--- config.mk ---
export PLATFORM = asap7
export DESIGN_NAME = psram_arb_flat
export DESIGN_NICKNAME = d
export VERILOG_FILES = /design/src/rtl/psram_arb_if.sv /design/src/rtl/psram_arb.sv /design/src/flat_wrapper.sv
export SDC_FILE = /design/constraint.sdc
export NUM_CORES = 1
export LEC_CHECK = 0
export ABC_CLOCK_PERIOD_IN_PS = 350
export BUFFER_PORTS_ARGS = -buffer_cell BUFx4_ASAP7_75t_R
export CAP_MARGIN = 0
export CORE_AREA = 1.2 1.2 13.4 13.6
export CORNER = TC
export DETAILED_ROUTE_END_ITERATION = 8
export DIE_AREA = 0 0 14.6 14.8
export PLACE_DENSITY = 0.8
export SLEW_MARGIN = 25
export SYNTH_ARGS = -nofsm -noshare
export SYNTH_HDL_FRONTEND = slang
export SYNTH_SLANG_ARGS = --single-unit
--- constraint.sdc ---
# times in ps, capacitances in fF
create_clock -name clk_i -period 350 [get_ports clk_i]
set_input_delay 105 -clock clk_i [delete_from_list [all_inputs] [get_ports clk_i]]
set_output_delay 105 -clock clk_i [all_outputs]
set_load 2 [all_outputs]
--- src/rtl/psram_arb_if.sv ---
// Handshake bundle between psram_arb, its two requesters (AXI memory path,
// APB config path) and the shared psram_core.
interface psram_arb_if #(
  parameter int ADDR_WIDTH = 26
);
  logic                  mem_req_i;
  logic                  mem_wen_i;
  logic [ADDR_WIDTH-1:0] mem_addr_i;
  logic [31:0]           mem_wdata_i;
  logic [3:0]            mem_bm_i;
  logic                  mem_ack_o;
  logic [31:0]           mem_rdata_o;
  logic                  mem_err_o;

  logic                  cfg_req_i;
  logic                  cfg_wen_i;
  logic [7:0]            cfg_wdata_i;
  logic                  cfg_ack_o;
  logic [7:0]            cfg_rdata_o;

  logic                  core_start_o;
  logic                  core_cflg_o;
  logic                  core_wen_o;
  logic [ADDR_WIDTH-1:0] core_addr_o;
  logic [31:0]           core_wdata_o;
  logic [3:0]            core_bm_o;
  logic                  core_done_i;
  logic [31:0]           core_rdata_i;

  // Arbiter side
  modport slave (
    input  mem_req_i, mem_wen_i, mem_addr_i, mem_wdata_i, mem_bm_i,
    output mem_ack_o, mem_rdata_o, mem_err_o,
    input  cfg_req_i, cfg_wen_i, cfg_wdata_i,
    output cfg_ack_o, cfg_rdata_o,
    output core_start_o, core_cflg_o, core_wen_o, core_addr_o, core_wdata_o, core_bm_o,
    input  core_done_i, core_rdata_i
  );

  // Requester / core side
  modport master (
    output mem_req_i, mem_wen_i, mem_addr_i, mem_wdata_i, mem_bm_i,
    input  mem_ack_o, mem_rdata_o, mem_err_o,
    output cfg_req_i, cfg_wen_i, cfg_wdata_i,
    input  cfg_ack_o, cfg_rdata_o,
    input  core_start_o, core_cflg_o, core_wen_o, core_addr_o, core_wdata_o, core_bm_o,
    output core_done_i, core_rdata_i
  );
endinterface

--- src/rtl/psram_arb.sv ---
// Round-robin arbiter/sequencer sharing psram_core between the memory and
// config-register paths; one transaction at a time with a completion watchdog.
module psram_arb #(
  parameter int ADDR_WIDTH = 26,
  parameter int TIMEOUT    = 1024
) (
  input  logic        clk_i,
  input  logic        rst_n_i,
  input  logic        en_i,
  psram_arb_if.slave  bus,
  output logic        busy_o,
  output logic        tmo_o
);

  localparam int CW = $clog2(TIMEOUT);

  typedef enum logic [1:0] {
    IDLE  = 2'd0,
    START = 2'd1,
    WAIT  = 2'd2,
    RESP  = 2'd3
  } state_e;

  state_e                state_q, state_d;
  logic [CW-1:0]         cnt_q, cnt_d;
  logic                  lastGntCfg_q, lastGntCfg_d;
  logic                  err_q, err_d;
  logic                  coreCflg_q, coreCflg_d;
  logic                  coreWen_q, coreWen_d;
  logic [ADDR_WIDTH-1:0] coreAddr_q, coreAddr_d;
  logic [31:0]           coreWdata_q, coreWdata_d;
  logic [3:0]            coreBm_q, coreBm_d;
  logic [31:0]           memRdata_q, memRdata_d;
  logic [7:0]            cfgRdata_q, cfgRdata_d;

  logic grantMem;
  logic grantCfg;
  logic cntExpired;

  // On a tie, the port that did not win last time takes the grant.
  assign grantMem   = bus.mem_req_i & (~bus.cfg_req_i | lastGntCfg_q);
  assign grantCfg   = bus.cfg_req_i & ~grantMem;
  assign cntExpired = (cnt_q == CW'(TIMEOUT - 1));

  always_ff @(posedge clk_i) begin
    if (!rst_n_i) begin
      state_q      <= IDLE;
      cnt_q        <= '0;
      lastGntCfg_q <= 1'b1;
      err_q        <= 1'b0;
      coreCflg_q   <= 1'b0;
      coreWen_q    <= 1'b0;
      coreAddr_q   <= '0;
      coreWdata_q  <= '0;
      coreBm_q     <= '0;
      memRdata_q   <= '0;
      cfgRdata_q   <= '0;
    end else begin
      state_q      <= state_d;
      cnt_q        <= cnt_d;
      lastGntCfg_q <= lastGntCfg_d;
      err_q        <= err_d;
      coreCflg_q   <= coreCflg_d;
      coreWen_q    <= coreWen_d;
      coreAddr_q   <= coreAddr_d;
      coreWdata_q  <= coreWdata_d;
      coreBm_q     <= coreBm_d;
      memRdata_q   <= memRdata_d;
      cfgRdata_q   <= cfgRdata_d;
    end
  end

  always_comb begin
    state_d      = state_q;
    cnt_d        = cnt_q;
    lastGntCfg_d = lastGntCfg_q;
    err_d        = err_q;
    coreCflg_d   = coreCflg_q;
    coreWen_d    = coreWen_q;
    coreAddr_d   = coreAddr_q;
    coreWdata_d  = coreWdata_q;
    coreBm_d     = coreBm_q;
    memRdata_d   = memRdata_q;
    cfgRdata_d   = cfgRdata_q;
    tmo_o        = 1'b0;

    case (state_q)
      IDLE: begin
        if (en_i && (grantMem || grantCfg)) begin
          state_d      = START;
          lastGntCfg_d = grantCfg;
          coreCflg_d   = grantCfg;
          if (grantCfg) begin
            coreWen_d   = bus.cfg_wen_i;
            coreAddr_d  = '0;
            coreWdata_d = {24'd0, bus.cfg_wdata_i};
            coreBm_d    = 4'b0001;
          end else begin
            coreWen_d   = bus.mem_wen_i;
            coreAddr_d  = bus.mem_addr_i;
            coreWdata_d = bus.mem_wdata_i;
            coreBm_d    = bus.mem_bm_i;
          end
        end
      end

      START: begin
        cnt_d   = '0;
        state_d = WAIT;
      end

      // A done arriving in the same cycle as expiry counts as success.
      WAIT: begin
        if (bus.core_done_i) begin
          err_d   = 1'b0;
          state_d = RESP;
          if (coreCflg_q) begin
            cfgRdata_d = bus.core_rdata_i[7:0];
          end else begin
            memRdata_d = bus.core_rdata_i;
          end
        end else if (cntExpired) begin
          err_d   = 1'b1;
          tmo_o   = 1'b1;
          state_d = RESP;
        end else begin
          cnt_d = cnt_q + 1'b1;
        end
      end

      RESP: begin
        state_d = IDLE;
      end

      default: begin
        state_d = IDLE;
      end
    endcase
  end

  assign busy_o           = (state_q != IDLE);
  assign bus.core_start_o = (state_q == START);
  assign bus.core_cflg_o  = coreCflg_q;
  assign bus.core_wen_o   = coreWen_q;
  assign bus.core_addr_o  = coreAddr_q;
  assign bus.core_wdata_o = coreWdata_q;
  assign bus.core_bm_o    = coreBm_q;

  assign bus.mem_ack_o    = (state_q == RESP) & ~coreCflg_q;
  assign bus.mem_err_o    = (state_q == RESP) & ~coreCflg_q & err_q;
  assign bus.mem_rdata_o  = memRdata_q;
  assign bus.cfg_ack_o    = (state_q == RESP) & coreCflg_q;
  assign bus.cfg_rdata_o  = cfgRdata_q;

endmodule
--- src/flat_wrapper.sv ---
// flat-port wrapper written by rule: the top's interface ports become plain ports
module psram_arb_flat 
#(
  parameter int ADDR_WIDTH = 26,
  parameter int TIMEOUT    = 1024
)
  (clk_i, rst_n_i, en_i, busy_o, tmo_o, bus_mem_req_i, bus_mem_wen_i, bus_mem_addr_i, bus_mem_wdata_i, bus_mem_bm_i, bus_mem_ack_o, bus_mem_rdata_o, bus_mem_err_o, bus_cfg_req_i, bus_cfg_wen_i, bus_cfg_wdata_i, bus_cfg_ack_o, bus_cfg_rdata_o, bus_core_start_o, bus_core_cflg_o, bus_core_wen_o, bus_core_addr_o, bus_core_wdata_o, bus_core_bm_o, bus_core_done_i, bus_core_rdata_i);
  psram_arb_if #(.ADDR_WIDTH(ADDR_WIDTH)) bus_i ();
  input  logic clk_i;
  input  logic rst_n_i;
  input  logic en_i;
  output logic busy_o;
  output logic tmo_o;
  input wire logic [$bits(bus_i.mem_req_i)-1:0] bus_mem_req_i;
  input wire logic [$bits(bus_i.mem_wen_i)-1:0] bus_mem_wen_i;
  input wire logic [$bits(bus_i.mem_addr_i)-1:0] bus_mem_addr_i;
  input wire logic [$bits(bus_i.mem_wdata_i)-1:0] bus_mem_wdata_i;
  input wire logic [$bits(bus_i.mem_bm_i)-1:0] bus_mem_bm_i;
  output wire logic [$bits(bus_i.mem_ack_o)-1:0] bus_mem_ack_o;
  output wire logic [$bits(bus_i.mem_rdata_o)-1:0] bus_mem_rdata_o;
  output wire logic [$bits(bus_i.mem_err_o)-1:0] bus_mem_err_o;
  input wire logic [$bits(bus_i.cfg_req_i)-1:0] bus_cfg_req_i;
  input wire logic [$bits(bus_i.cfg_wen_i)-1:0] bus_cfg_wen_i;
  input wire logic [$bits(bus_i.cfg_wdata_i)-1:0] bus_cfg_wdata_i;
  output wire logic [$bits(bus_i.cfg_ack_o)-1:0] bus_cfg_ack_o;
  output wire logic [$bits(bus_i.cfg_rdata_o)-1:0] bus_cfg_rdata_o;
  output wire logic [$bits(bus_i.core_start_o)-1:0] bus_core_start_o;
  output wire logic [$bits(bus_i.core_cflg_o)-1:0] bus_core_cflg_o;
  output wire logic [$bits(bus_i.core_wen_o)-1:0] bus_core_wen_o;
  output wire logic [$bits(bus_i.core_addr_o)-1:0] bus_core_addr_o;
  output wire logic [$bits(bus_i.core_wdata_o)-1:0] bus_core_wdata_o;
  output wire logic [$bits(bus_i.core_bm_o)-1:0] bus_core_bm_o;
  input wire logic [$bits(bus_i.core_done_i)-1:0] bus_core_done_i;
  input wire logic [$bits(bus_i.core_rdata_i)-1:0] bus_core_rdata_i;
  assign bus_i.mem_req_i = bus_mem_req_i;
  assign bus_i.mem_wen_i = bus_mem_wen_i;
  assign bus_i.mem_addr_i = bus_mem_addr_i;
  assign bus_i.mem_wdata_i = bus_mem_wdata_i;
  assign bus_i.mem_bm_i = bus_mem_bm_i;
  assign bus_mem_ack_o = bus_i.mem_ack_o;
  assign bus_mem_rdata_o = bus_i.mem_rdata_o;
  assign bus_mem_err_o = bus_i.mem_err_o;
  assign bus_i.cfg_req_i = bus_cfg_req_i;
  assign bus_i.cfg_wen_i = bus_cfg_wen_i;
  assign bus_i.cfg_wdata_i = bus_cfg_wdata_i;
  assign bus_cfg_ack_o = bus_i.cfg_ack_o;
  assign bus_cfg_rdata_o = bus_i.cfg_rdata_o;
  assign bus_core_start_o = bus_i.core_start_o;
  assign bus_core_cflg_o = bus_i.core_cflg_o;
  assign bus_core_wen_o = bus_i.core_wen_o;
  assign bus_core_addr_o = bus_i.core_addr_o;
  assign bus_core_wdata_o = bus_i.core_wdata_o;
  assign bus_core_bm_o = bus_i.core_bm_o;
  assign bus_i.core_done_i = bus_core_done_i;
  assign bus_i.core_rdata_i = bus_core_rdata_i;
  psram_arb #(.ADDR_WIDTH(ADDR_WIDTH), .TIMEOUT(TIMEOUT)) u_core (.clk_i(clk_i), .rst_n_i(rst_n_i), .en_i(en_i), .bus(bus_i), .busy_o(busy_o), .tmo_o(tmo_o));
endmodule
### After elaboration in Yosys (flattened, before gate mapping)

Index checks and enable logic that the tools add are counted.

* bits in registers: 118
* input port bits: 110
* word-level logic and storage cells: 57

* $add $sub $neg: 1
* equal/unequal tests: 8
* multiplexer cells: 16
* bitwise gates (word level): 9
* reductions and logical operators: 12

Operators with widths (count)
* 2-to-1 mux 32 bit: 1
* 2-to-1 mux 26 bit: 1
* 2-to-1 mux 10 bit: 2
* one-hot mux 10 bit (2 select lines): 1
* adder 10 x 1 -> 10 bit (second input constant): 1
* equality test 10 bit (second input constant): 1
* AND reduction 3 bit: 3
* one-hot mux 2 bit (4 select lines): 1
* 2-to-1 mux 1 bit: 6
* 2-to-1 mux 2 bit: 3
* AND reduction 2 bit: 3
* nonzero test 2 bit: 3
* bitwise AND 1 bit: 5
* equality test 2 bit (second input constant): 2
* 2-to-1 mux 4 bit: 1
* inequality test 2 bit (second input constant): 2
* inequality test 3 x 2 -> 1 bit (second input constant): 1
* NOT 1 bit: 3
* equality test 2 x 1 -> 1 bit (second input constant): 1
* logical NOT 2 bit: 1
* inequality test 2 x 1 -> 1 bit (second input constant): 1
* logical AND 1 bit: 1
* logical OR 1 bit: 1
* bitwise OR 1 bit: 1

### Depth between registers and ports, before layout

Gate-level depths: netlist (run 1).

* depth in word-level cells: 9
* depth in mapped cells: 8
* depth with buffers taken out: 5

### Worst setup path after synthesis (run 1)

No wires, ideal clock.

* kind: input to register
* from: input port en_i
* to: register u_core.coreBm_q[0] (netlist: u_core.bus.core_bm_o[0])
* arrival time: 277.0 ps
* data required time: 329.9 ps
* path slack: 52.8 ps
* stages on the path: 6
* buffers on the path: 3
* path through: OA21x2 AND3x1 BUFx2 BUFx2 BUFx2 OA211x2

* longest elaborated chain between the ends: 2

RTL lines
* start: declaration: RTL line flat_wrapper.sv:11 `input logic en_i;`
* logical AND 1 bit: RTL line psram_arb.sv:89 `if (en_i && (grantMem || grantCfg)) begin`
* AND reduction 2 bit (no source line)
* end signal: assignment: RTL line psram_arb.sv:67 `coreBm_q <= coreBm_d;`
* end: declaration: RTL line psram_arb.sv:32 `logic [3:0] coreBm_q, coreBm_d;`

Every way passes these cells.
A chain may end at the register's enable or synchronous reset.

### Worst setup path in the final report (run 1)

* from: register u_core.cnt_q[5]
* to: output port tmo_o

* longest elaborated chain between the ends: 4

RTL lines
* start: declaration: RTL line psram_arb.sv:25 `logic [CW-1:0] cnt_q, cnt_d;`
* start signal: assignment: RTL line psram_arb.sv:60 `cnt_q <= cnt_d;`
* equality test 10 bit: RTL line psram_arb.sv:43 `assign cntExpired = (cnt_q == CW'(TIMEOUT - 1));`
* 2-to-1 mux 1 bit: RTL line psram_arb.sv:122 `end else if (cntExpired) begin`
* 2-to-1 mux 1 bit: RTL line psram_arb.sv:114 `if (bus.core_done_i) begin`
* 2-to-1 mux 1 bit: RTL line psram_arb.sv:87 `case (state_q)`
* end: declaration: RTL line flat_wrapper.sv:13 `output logic tmo_o;`

Every way passes these cells.

==> flow_summary.yaml, run 1 <==
status:
  status: "finished with violations"
  violations: "negative setup slack"
yosys:
  synthAdderAreaFrac_pct: 0
  synthSimpleGateAreaFrac_pct: 20.1
  synth_cell_types: 27
  synth_seq_area_share_pct: 47.8
  yosys.area.top_type_share_pct: 47.8
  syn_nets: 680
  synth_comb_area_leader: "compound AO/OA/AOI/OAI gates"
  ys_ff_latch: 118
  syn_area_per_cell_sq_um: 0.126
  yosys_warnings: 1
  synth_top_cell_by_area: "DFFHQNx1"
  synth_xor_area_share_pct: 0
  syn_area_sq_um: 72.1
  synth_compound_area_share_pct: 20.7
  syn_inst: 570
  synth.area.top_cells: "DFFHQNx1 (48%), OA211x2 (17%), INVx1 (7.5%)"
die:
  core_sq_um: 148
  ios: 220
  std_cell_rows: 45
  die_w_um: 14.6
  initial_core_util_pct: 48.8
  die_y_um: 14.8
  dieArea_sq_um: 216
worst_setup_path:
  path_max_fanout: 2
  endpoint_kind: "output port"
  worst-setup-path-type: "register to output port"
  ff2ff_setup_slack_ps: 60
  crit_arrival_ps: 270
  crit_required_ps: 245
  cp-start-kind: "register"
clocking:
  cts_sinks: 118
  clkLatencyLatePin_ps: 82
  max-clock-path-buffers: 2
  clk_pin_slew_ps: 14
  cts-buffers-inserted: 17
  root_buffer: "BUFx4"
  cts_hold_buffers: 0
  cts_tree: "built"
  h-tree-depth: 4
global_route:
  grt_max_degree: 65
  grt_pass1_wl_um: 2800
  grt-ovfl-total: 0
  grt_pass1_vias: 5607
  groute.usage.overall_pct: 10.4
place:
  io_buffers: 219
  post_dp_cell_area_sq_um: 95.7
  place_inst: 854
  place.gp.congestion: 0.580
  place_ws_ps: 24.3
  dp_hpwl_um: 1400
detailed_routing:
  ant_nets: 0
  viasPerCell: 6.54
  first_pass_iters: 3
  drc: 0
  routed-wl-m3_um: 854
  wl_um: 1860
  route.layer.m2.wl_um: 627
  wl_m4_um: 197
  wl_per_cell_um: 2.08
  first_iter_violations: 160
  vias: 5857
sta:
  holdWs_ps: 60.3
  finalSetupViolCount: 1
  finalSetupTns_ps: -24.5
  setup_ws_ps: -24.5
  worst_pin_slew_ps: 144
  skew_ps: 4.38
  fmax_mhz: 2670
  hold_viol_final: 0
  post-route-period-util_pct: 107
  rsz0062_at_grt: "yes"
  drv_slew: 0
  maxSlewHeadroom_pct: 55.0
  layout_min_cycle_time_ps: 375
cells_and_area:
  nFillCells: 724
  regArea_sq_um: 34.4
  finish.instance_area_sq_um: 103
  multi_input_area_sq_um: 29.4
  final_nets: 902
  layout_commonest_cell: "BUFx4"
  num_antenna_cells: 0
  final_cell_mix: "BUFx4 (219), INVx1 (122), DFFHQNx1 (118)"
  syn_to_final_growth_pct: 42.7
  drive_gt1_share_pct: 58.1
  fin_cells: 895
pwr:
  peakVddDrop_uv: 4590
  combPwrFrac_pct: 19.5
  intPower_mw: 0.949
  pwr-share-seq_pct: 37.2
  power.density_nw_per_um2: 11900
  clock_power_share_pct: 43.3
  p_leak_nw: 109
  switchingPower_mw: 0.280
  switching_share_pct: 22.8
flow_run:
  maxCapViolations: 0
worst_hold_path:
  hold_path_class: "register to register"
==> synth_stat cells (all sizes together) <==
cell,count
INV,123
DFFHQN,118
OA211,105
OR2,58
NAND2,42
BUF,38
AND2,24
OR3,17
AO21,9
AND3,8
AO32,6
OA21,4
OAI21,4
AND4,3
NOR2,3
OR4,3
AND5,2
AOI211,1
AOI21,1
OR5,1
==> final timing paths <==
| kind | from | endpoint | depth (start not counted) |
|---|---|---|---|
| setup / recovery | u_core.cnt_q[5] | tmo_o | 4 |
| hold / removal | u_core.lastGntCfg_q | u_core.lastGntCfg_q | 1 |
| setup reg to reg | u_core.cnt_q[5] | u_core.cnt_q[8] | 6 |
| hold reg to reg | u_core.lastGntCfg_q | u_core.lastGntCfg_q | 1 |
==> final cells by class <==
class / instances / area share [%]
clock buffer: 26 / 5.71
clock inverter: 6 / 0.454
inverter: 123 / 5.25
multi-input combinational: 291 / 28.6
sequential: 118 / 33.5
tap: 90 / 2.55
timing repair buffer: 241 / 24.0
==> sequential cells by signal, summed over array words and instances, names as in the netlist <==
signal and cells:
u_core.bus.cfg_rdata_o 8, u_core.bus.core_addr_o 26, u_core.bus.core_bm_o 4, u_core.bus.core_cflg_o 1, u_core.bus.core_wdata_o 32, u_core.bus.core_wen_o 1, u_core.bus.mem_rdata_o 32, u_core.cnt_q 10
u_core.err_q 1, u_core.lastGntCfg_q 1, u_core.state_q 2
==> critical path, stage by stage, from the launching register on <==
cell and delay (ps):
DFFHQNx1 53, OR5x1 54, OR4x2 46, NOR2x1 14
BUFx4f 20
==> layer usage <==
| layer | GRT usage (%) | vias up | share of wire [%] |
|---|---|---|---|
| M3 | 19.9 | 414 | 46 |
| M2 | 20.8 | 2973 | 34 |
| M5 | 6.32 | 0 | 9.8 |
| M4 | 3.99 | 172 | 11 |
| M1 | - | 2298 | - |
| M7 | 0 | - | 0 |
| M6 | 0 | 0 | 0 |
==> through the flow <==
stage | utilization, % | power [mW]
2_1_floorplan | - | 0.611
3_3_place_gp | 64.8 | 0.705
3_5_place_dp | 64.8 | 0.707
4_1_cts | 69.5 | 1.23
5_1_grt | 69.7 | 1.26
6_report | 69.7 | 1.23
==> timing repair <==
item	4_1_cts	5_1_grt
resized for setup	2	0
setup buffers	6	3
pin swaps	3	2
endpoints found under the setup margin	2	2
==> power by group through the flow <==
stage               Combinational [mW]  Clock, mW  Sequential [mW]
finish                           0.239      0.532            0.457
global route                     0.249      0.549            0.458
CTS                              0.240      0.536            0.458
detailed placement               0.238          0            0.469
global placement                 0.236          0            0.469
floorplan                        0.144          0            0.467
==> cells by family after synthesis <==
| kind of cell | after synthesis |
|---|---|
| AOI/OAI and AO/OA | 130 |
| buffers and inverters | 161 |
| DFF | 118 |
| and+or+nand+nor | 161 |
(Power assumes the default switching activity.)
==> run 2, diff against run 1 <==
--- a/config.mk
+++ b/config.mk
@@ -5,13 +5,14 @@
 export SDC_FILE = /design/constraint.sdc
 export NUM_CORES = 1
 export LEC_CHECK = 0
-export ABC_CLOCK_PERIOD_IN_PS = 350
+export ABC_CLOCK_PERIOD_IN_PS = 370
 export BUFFER_PORTS_ARGS = -buffer_cell BUFx4_ASAP7_75t_R
 export CAP_MARGIN = 0
 export CORE_AREA = 1.2 1.2 13.4 13.6
 export CORNER = TC
 export DETAILED_ROUTE_END_ITERATION = 8
 export DIE_AREA = 0 0 14.6 14.8
+export GPL_TIMING_DRIVEN = 0
 export PLACE_DENSITY = 0.8
 export SLEW_MARGIN = 25
 export SYNTH_ARGS = -nofsm -noshare
==> constraint.sdc (replaced) <==
# times in ps, capacitances in fF
create_clock -name clk_i -period 370 [get_ports clk_i]
set_input_delay 74 -clock clk_i [delete_from_list [all_inputs] [get_ports clk_i]]
set_output_delay 74 -clock clk_i [all_outputs]
set_load 2 [all_outputs]
==> flow_summary.yaml, run 2 (synthesis results as in run 1) <==
status:
  status: "completed"
cells_and_area:
  drive_gt1_share_pct: 59.2
  final_nets: 927
  final_cell_mix: "BUFx4 (220), INVx1 (123), DFFHQNx1 (118)"
  layout_commonest_cell: "BUFx4"
  final_util_pct: 69.6
  syn_to_final_growth_pct: 42.6
  num_antenna_cells: 0
detailed_routing:
  route.layer.m2.wl_um: 665
  wl_per_cell_um: 2.04
  first_pass_iters: 4
  wl_um: 1880
  viasPerCell: 6.47
  wl_m4_um: 185
  ant_nets: 0
  vias: 5946
  routed-wl-m3_um: 830
  first_iter_violations: 151
  drc: 0
global_route:
  grt_pass1_vias: 5741
  groute.usage.overall_pct: 10.6
  grt_max_degree: 17
  grt-ovfl-total: 0
  grt_pass1_wl_um: 2870
sta:
  fmax_mhz: 2770
  maxSlewHeadroom_pct: 77.6
  skew_ps: 4.20
  finalSetupViolCount: 0
  finalSetupTns_ps: 0
  drv_slew: 0
  rsz0062_at_grt: "no"
  post-route-period-util_pct: 97.5
  worst_pin_slew_ps: 71.5
  hold_viol_final: 0
  layout_min_cycle_time_ps: 361
worst_setup_path:
  crit_slowest_cell: "OR4x2"
  r2r_start: "u_core.cnt_q[5]"
  ff2ff_setup_slack_ps: 72
  critPathBufInv: 1
  crit_required_ps: 296
  endpoint_kind: "output port"
  path_max_fanout: 6
  crit_arrival_ps: 287
  crit_family: "simple AND/OR/NAND/NOR gates"
  r2r_end: "u_core.cnt_q[8]"
  reg2reg_depth: 6
  worst-setup-path-type: "register to output port"
  crit_chain: "OR5x1 -> OR4x2 -> NOR2x1 -> BUFx4"
  cp-start-kind: "register"
  max_stage_delay_ps: 57
place:
  dp_hpwl_um: 1470
  place.gp.congestion: 0.604
  io_buffers: 219
clocking:
  cts_hold_buffers: 0
  cts_resized: 0
  clk_pin_slew_ps: 14
  cts-buffers-inserted: 17
  clkLatencyLatePin_ps: 82
  cts_tree: "built"
  max-clock-path-buffers: 2
  cts_sinks: 118
  h-tree-depth: 4
  root_buffer: "BUFx4"
die:
  initial_core_util_pct: 48.8
  die_y_um: 14.8
  std_cell_rows: 45
  dieArea_sq_um: 216
  die_w_um: 14.6
  ios: 220
  core_sq_um: 148
pwr:
  peakVddDrop_uv: 2890
  p_leak_nw: 108
  power.density_nw_per_um2: 10300
worst_hold_path:
  hold_start: "bus_core_rdata_i[20]"
  hold_path_class: "input pin to register"
  hold_end: "u_core.bus.mem_rdata_o[20]"
  min_path_cells: 2
flow_run:
  maxCapViolations: 0
[run 2: metrics by stage]
| stage | area, sq um | total power, mW | setup slack, ps | hold WS, ps | cells |
|---|---|---|---|---|---|
| 2_1_floorplan | 72.1 | 0.578 | 95.1 | 55.4 | 570 |
| 3_3_place_gp | 97.0 | 0.669 | 56.2 | 57.6 | 879 |
| 3_5_place_dp | 97.0 | 0.672 | 54.1 | 57.8 | 879 |
| 4_1_cts | 102 | 1.07 | 1.97 | 28.5 | 914 |
| 5_1_grt | 103 | 1.09 | 0.617 | 25.0 | 919 |
| 6_report | 103 | 1.06 | 9.39 | 30.7 | 919 |
[run 2: what timing repair did]
action,CTS,global route
setup endpoints to repair,1,1
pin swaps,0,1
setup buffers,4,5
[run 2: worst max-delay path by stage]
stage / startpoint / endpoint / slack, ps / depth (start not counted)
after floorplan: u_core.cnt_q[4] / u_core.cnt_q[8] / 95 / 5
after global placement: bus_cfg_req_i / u_core.bus.core_wdata_o[6] / 56 / 7
after detailed placement: bus_cfg_req_i / u_core.bus.core_wdata_o[5] / 54 / 7
after CTS: u_core.cnt_q[1] / tmo_o / 2 / 4
after global routing: u_core.cnt_q[4] / tmo_o / 0.6 / 4
final: u_core.cnt_q[5] / tmo_o / 9 / 4
[run 2: area by class of cell]
cell class	instances	area, sq um
Clock inverter	1	0.0729
Tap cell	90	2.62
Inverter	123	5.38
Fill cell	763	44.9
Timing Repair Buffer	228	23.1
Clock buffer	30	4.84
Buffer	38	2.89
Sequential cell	118	34.4
Multi-Input combinational cell	291	29.4
[run 2: layer usage]
layer / vias up / GRT usage (%) / part of all wire, %
M1: 2347 / - / -
M2: 3002 / 22.3 / 35
M3: 426 / 19.6 / 44
M4: 171 / 3.55 / 9.9
M5: 0 / 6.83 / 10
M6: 0 / 0 / 0
M7: - / 0 / 0
[run 2: report_power, final]
part           switching [mW]  internal (mW)
clock                   0.145          0.256
sequential             0.0102          0.422
combinational          0.0914          0.138
[run 2: worst register-to-register path: stages (launching register included)]
cell and delay (ps):
DFFHQNx1 53, OR5x1 53, OR4x2 57, BUFx3 26, AOI21x1 36, AO21x1 30
AO32x2 28
==> run 3, diff against run 2 <==
--- a/config.mk
+++ b/config.mk
@@ -5,15 +5,15 @@
 export SDC_FILE = /design/constraint.sdc
 export NUM_CORES = 1
 export LEC_CHECK = 0
-export ABC_CLOCK_PERIOD_IN_PS = 370
+export ABC_CLOCK_PERIOD_IN_PS = 315
 export BUFFER_PORTS_ARGS = -buffer_cell BUFx4_ASAP7_75t_R
 export CAP_MARGIN = 0
-export CORE_AREA = 1.2 1.2 13.4 13.6
+export CORE_AREA = 1.2 1.2 14 14.2
 export CORNER = TC
 export DETAILED_ROUTE_END_ITERATION = 8
-export DIE_AREA = 0 0 14.6 14.8
+export DIE_AREA = 0 0 15.2 15.4
 export GPL_TIMING_DRIVEN = 0
-export PLACE_DENSITY = 0.8
+export PLACE_DENSITY = 0.77
 export SLEW_MARGIN = 25
 export SYNTH_ARGS = -nofsm -noshare
 export SYNTH_HDL_FRONTEND = slang
==> constraint.sdc (replaced) <==
# times in ps, capacitances in fF
create_clock -name clk_i -period 315 [get_ports clk_i]
set_input_delay 63 -clock clk_i [delete_from_list [all_inputs] [get_ports clk_i]]
set_output_delay 63 -clock clk_i [all_outputs]
set_load 2 [all_outputs]
==> flow_summary.yaml, run 3 (synthesis results as in run 1) <==
status:
  status: "finished with violations"
  violations: "negative setup slack"
detailed_routing:
  viasPerCell: 6.35
  ant_nets: 0
  vias: 5846
  wl_um: 1890
  wl_per_cell_um: 2.06
  first_iter_violations: 150
  drc: 0
  first_pass_iters: 5
sta:
  post-route-period-util_pct: 107
  worst_pin_slew_ps: 71.0
  skew_ps: 4.13
  rsz0062_at_grt: "yes"
  drv_slew: 0
  setup_ws_ps: -23.5
  layout_min_cycle_time_ps: 338
  maxSlewHeadroom_pct: 77.8
  fmax_mhz: 2950
  finalSetupViolCount: 1
  hold_viol_final: 0
  finalSetupTns_ps: -23.5
worst_setup_path:
  crit_family: "simple AND/OR/NAND/NOR gates"
  path_max_fanout: 2
  endpoint_kind: "output port"
  crit_slowest_cell: "DFFHQNx1"
  worst-setup-path-type: "register to output port"
  crit_chain: "OR5x1 -> OR4x2 -> NOR2x1 -> BUFx4f"
  ff2ff_setup_slack_ps: 1
  crit_required_ps: 252
  critPathBufInv: 1
  cp-start-kind: "register"
  crit_arrival_ps: 275
  max_stage_delay_ps: 54
place:
  place_ws_ps: 8.68
  place_inst: 883
  place.gp.congestion: 0.570
  dp_hpwl_um: 1500
  io_buffers: 219
global_route:
  grt-ovfl-total: 0
  groute.usage.overall_pct: 9.91
  grt_pass1_vias: 5705
  grt_max_degree: 17
  grt_pass1_wl_um: 2950
cells_and_area:
  final_cell_mix: "BUFx4 (219), INVx1 (123), DFFHQNx1 (118)"
  final_nets: 926
  drive_gt1_share_pct: 59.1
  fin_cells: 920
  syn_to_final_growth_pct: 43.0
  num_antenna_cells: 0
  layout_commonest_cell: "BUFx4"
  final_util_pct: 63.7
pwr:
  p_total_mw: 1.27
  peakVddDrop_uv: 4000
  p_leak_nw: 108
  power.density_nw_per_um2: 12400
die:
  core_sq_um: 162
  initial_core_util_pct: 44.6
  dieArea_sq_um: 234
  die_w_um: 15.2
  std_cell_rows: 47
  ios: 220
  die_y_um: 15.4
clocking:
  h-tree-depth: 4
  cts_tree: "built"
  clk_pin_slew_ps: 13
  clkLatencyLatePin_ps: 81
  cts_sinks: 118
  cts-buffers-inserted: 17
  max-clock-path-buffers: 2
  root_buffer: "BUFx4"
flow_run:
  maxCapViolations: 0
worst_hold_path:
  hold_path_class: "input pin to register"
[run 3: cell types whose count changed in the layout (fill, tap and decap cells not counted)]
cell and change:
BUFx2 -3, BUFx24 +1, BUFx3 -1, BUFx4 -1, BUFx4f +2, INVx3 -1
[run 3: cell type report]
class,count,area (sq um)
Buffer,38,2.89
Clock buffer,29,5.18
Fill cell,824,58.7
Inverter,123,5.38
Multi-Input combinational cell,291,29.4
Sequential cell,118,34.4
Tap cell,94,2.74
Timing Repair Buffer,227,23.1
[run 3: what timing repair did]
action / CTS / global route
hold buffers: 0 / 0
setup buffers: 7 / 1
pin swaps: 3 / 2
gates resized for setup: 1 / 0
cloned: 0 / 0
setup endpoints to repair: 1 / 1
[run 3: final timing paths]
check	cells after the start	end	startpoint
max reg2reg	7	u_core.cnt_q[8]	u_core.cnt_q[5]
min reg2reg	1	u_core.cnt_q[9]	u_core.cnt_q[9]
max	4	tmo_o	u_core.cnt_q[5]
min	2	u_core.bus.core_wdata_o[20]	bus_mem_wdata_i[20]
[run 3: where the power goes]
part | internal (mW) | switching, mW
logic | 0.162 | 0.108
clock network | 0.328 | 0.169
registers | 0.496 | 0.0121
total | 0.985 | 0.289
[run 3: layer usage]
| metal | GRT usage (%) | up-vias | wire, um |
|---|---|---|---|
| M1 | - | 2343 | - |
| M2 | 20.2 | 2929 | 669 |
| M3 | 18.8 | 397 | 850 |
| M4 | 4.24 | 165 | 205 |
| M5 | 5.55 | 6 | 169 |
| M6 | 0 | 6 | 0 |
| M7 | 0 | - | 0 |
[run 3: per-stage QoR]
step / cell area [sq um] / hold WS, ps
after floorplan: 72.1 / 55.4
after global placement: 97.1 / 57.6
after detailed placement: 97.1 / 57.9
after CTS: 103 / 18.7
after global routing: 103 / 15.2
final: 103 / 20.9
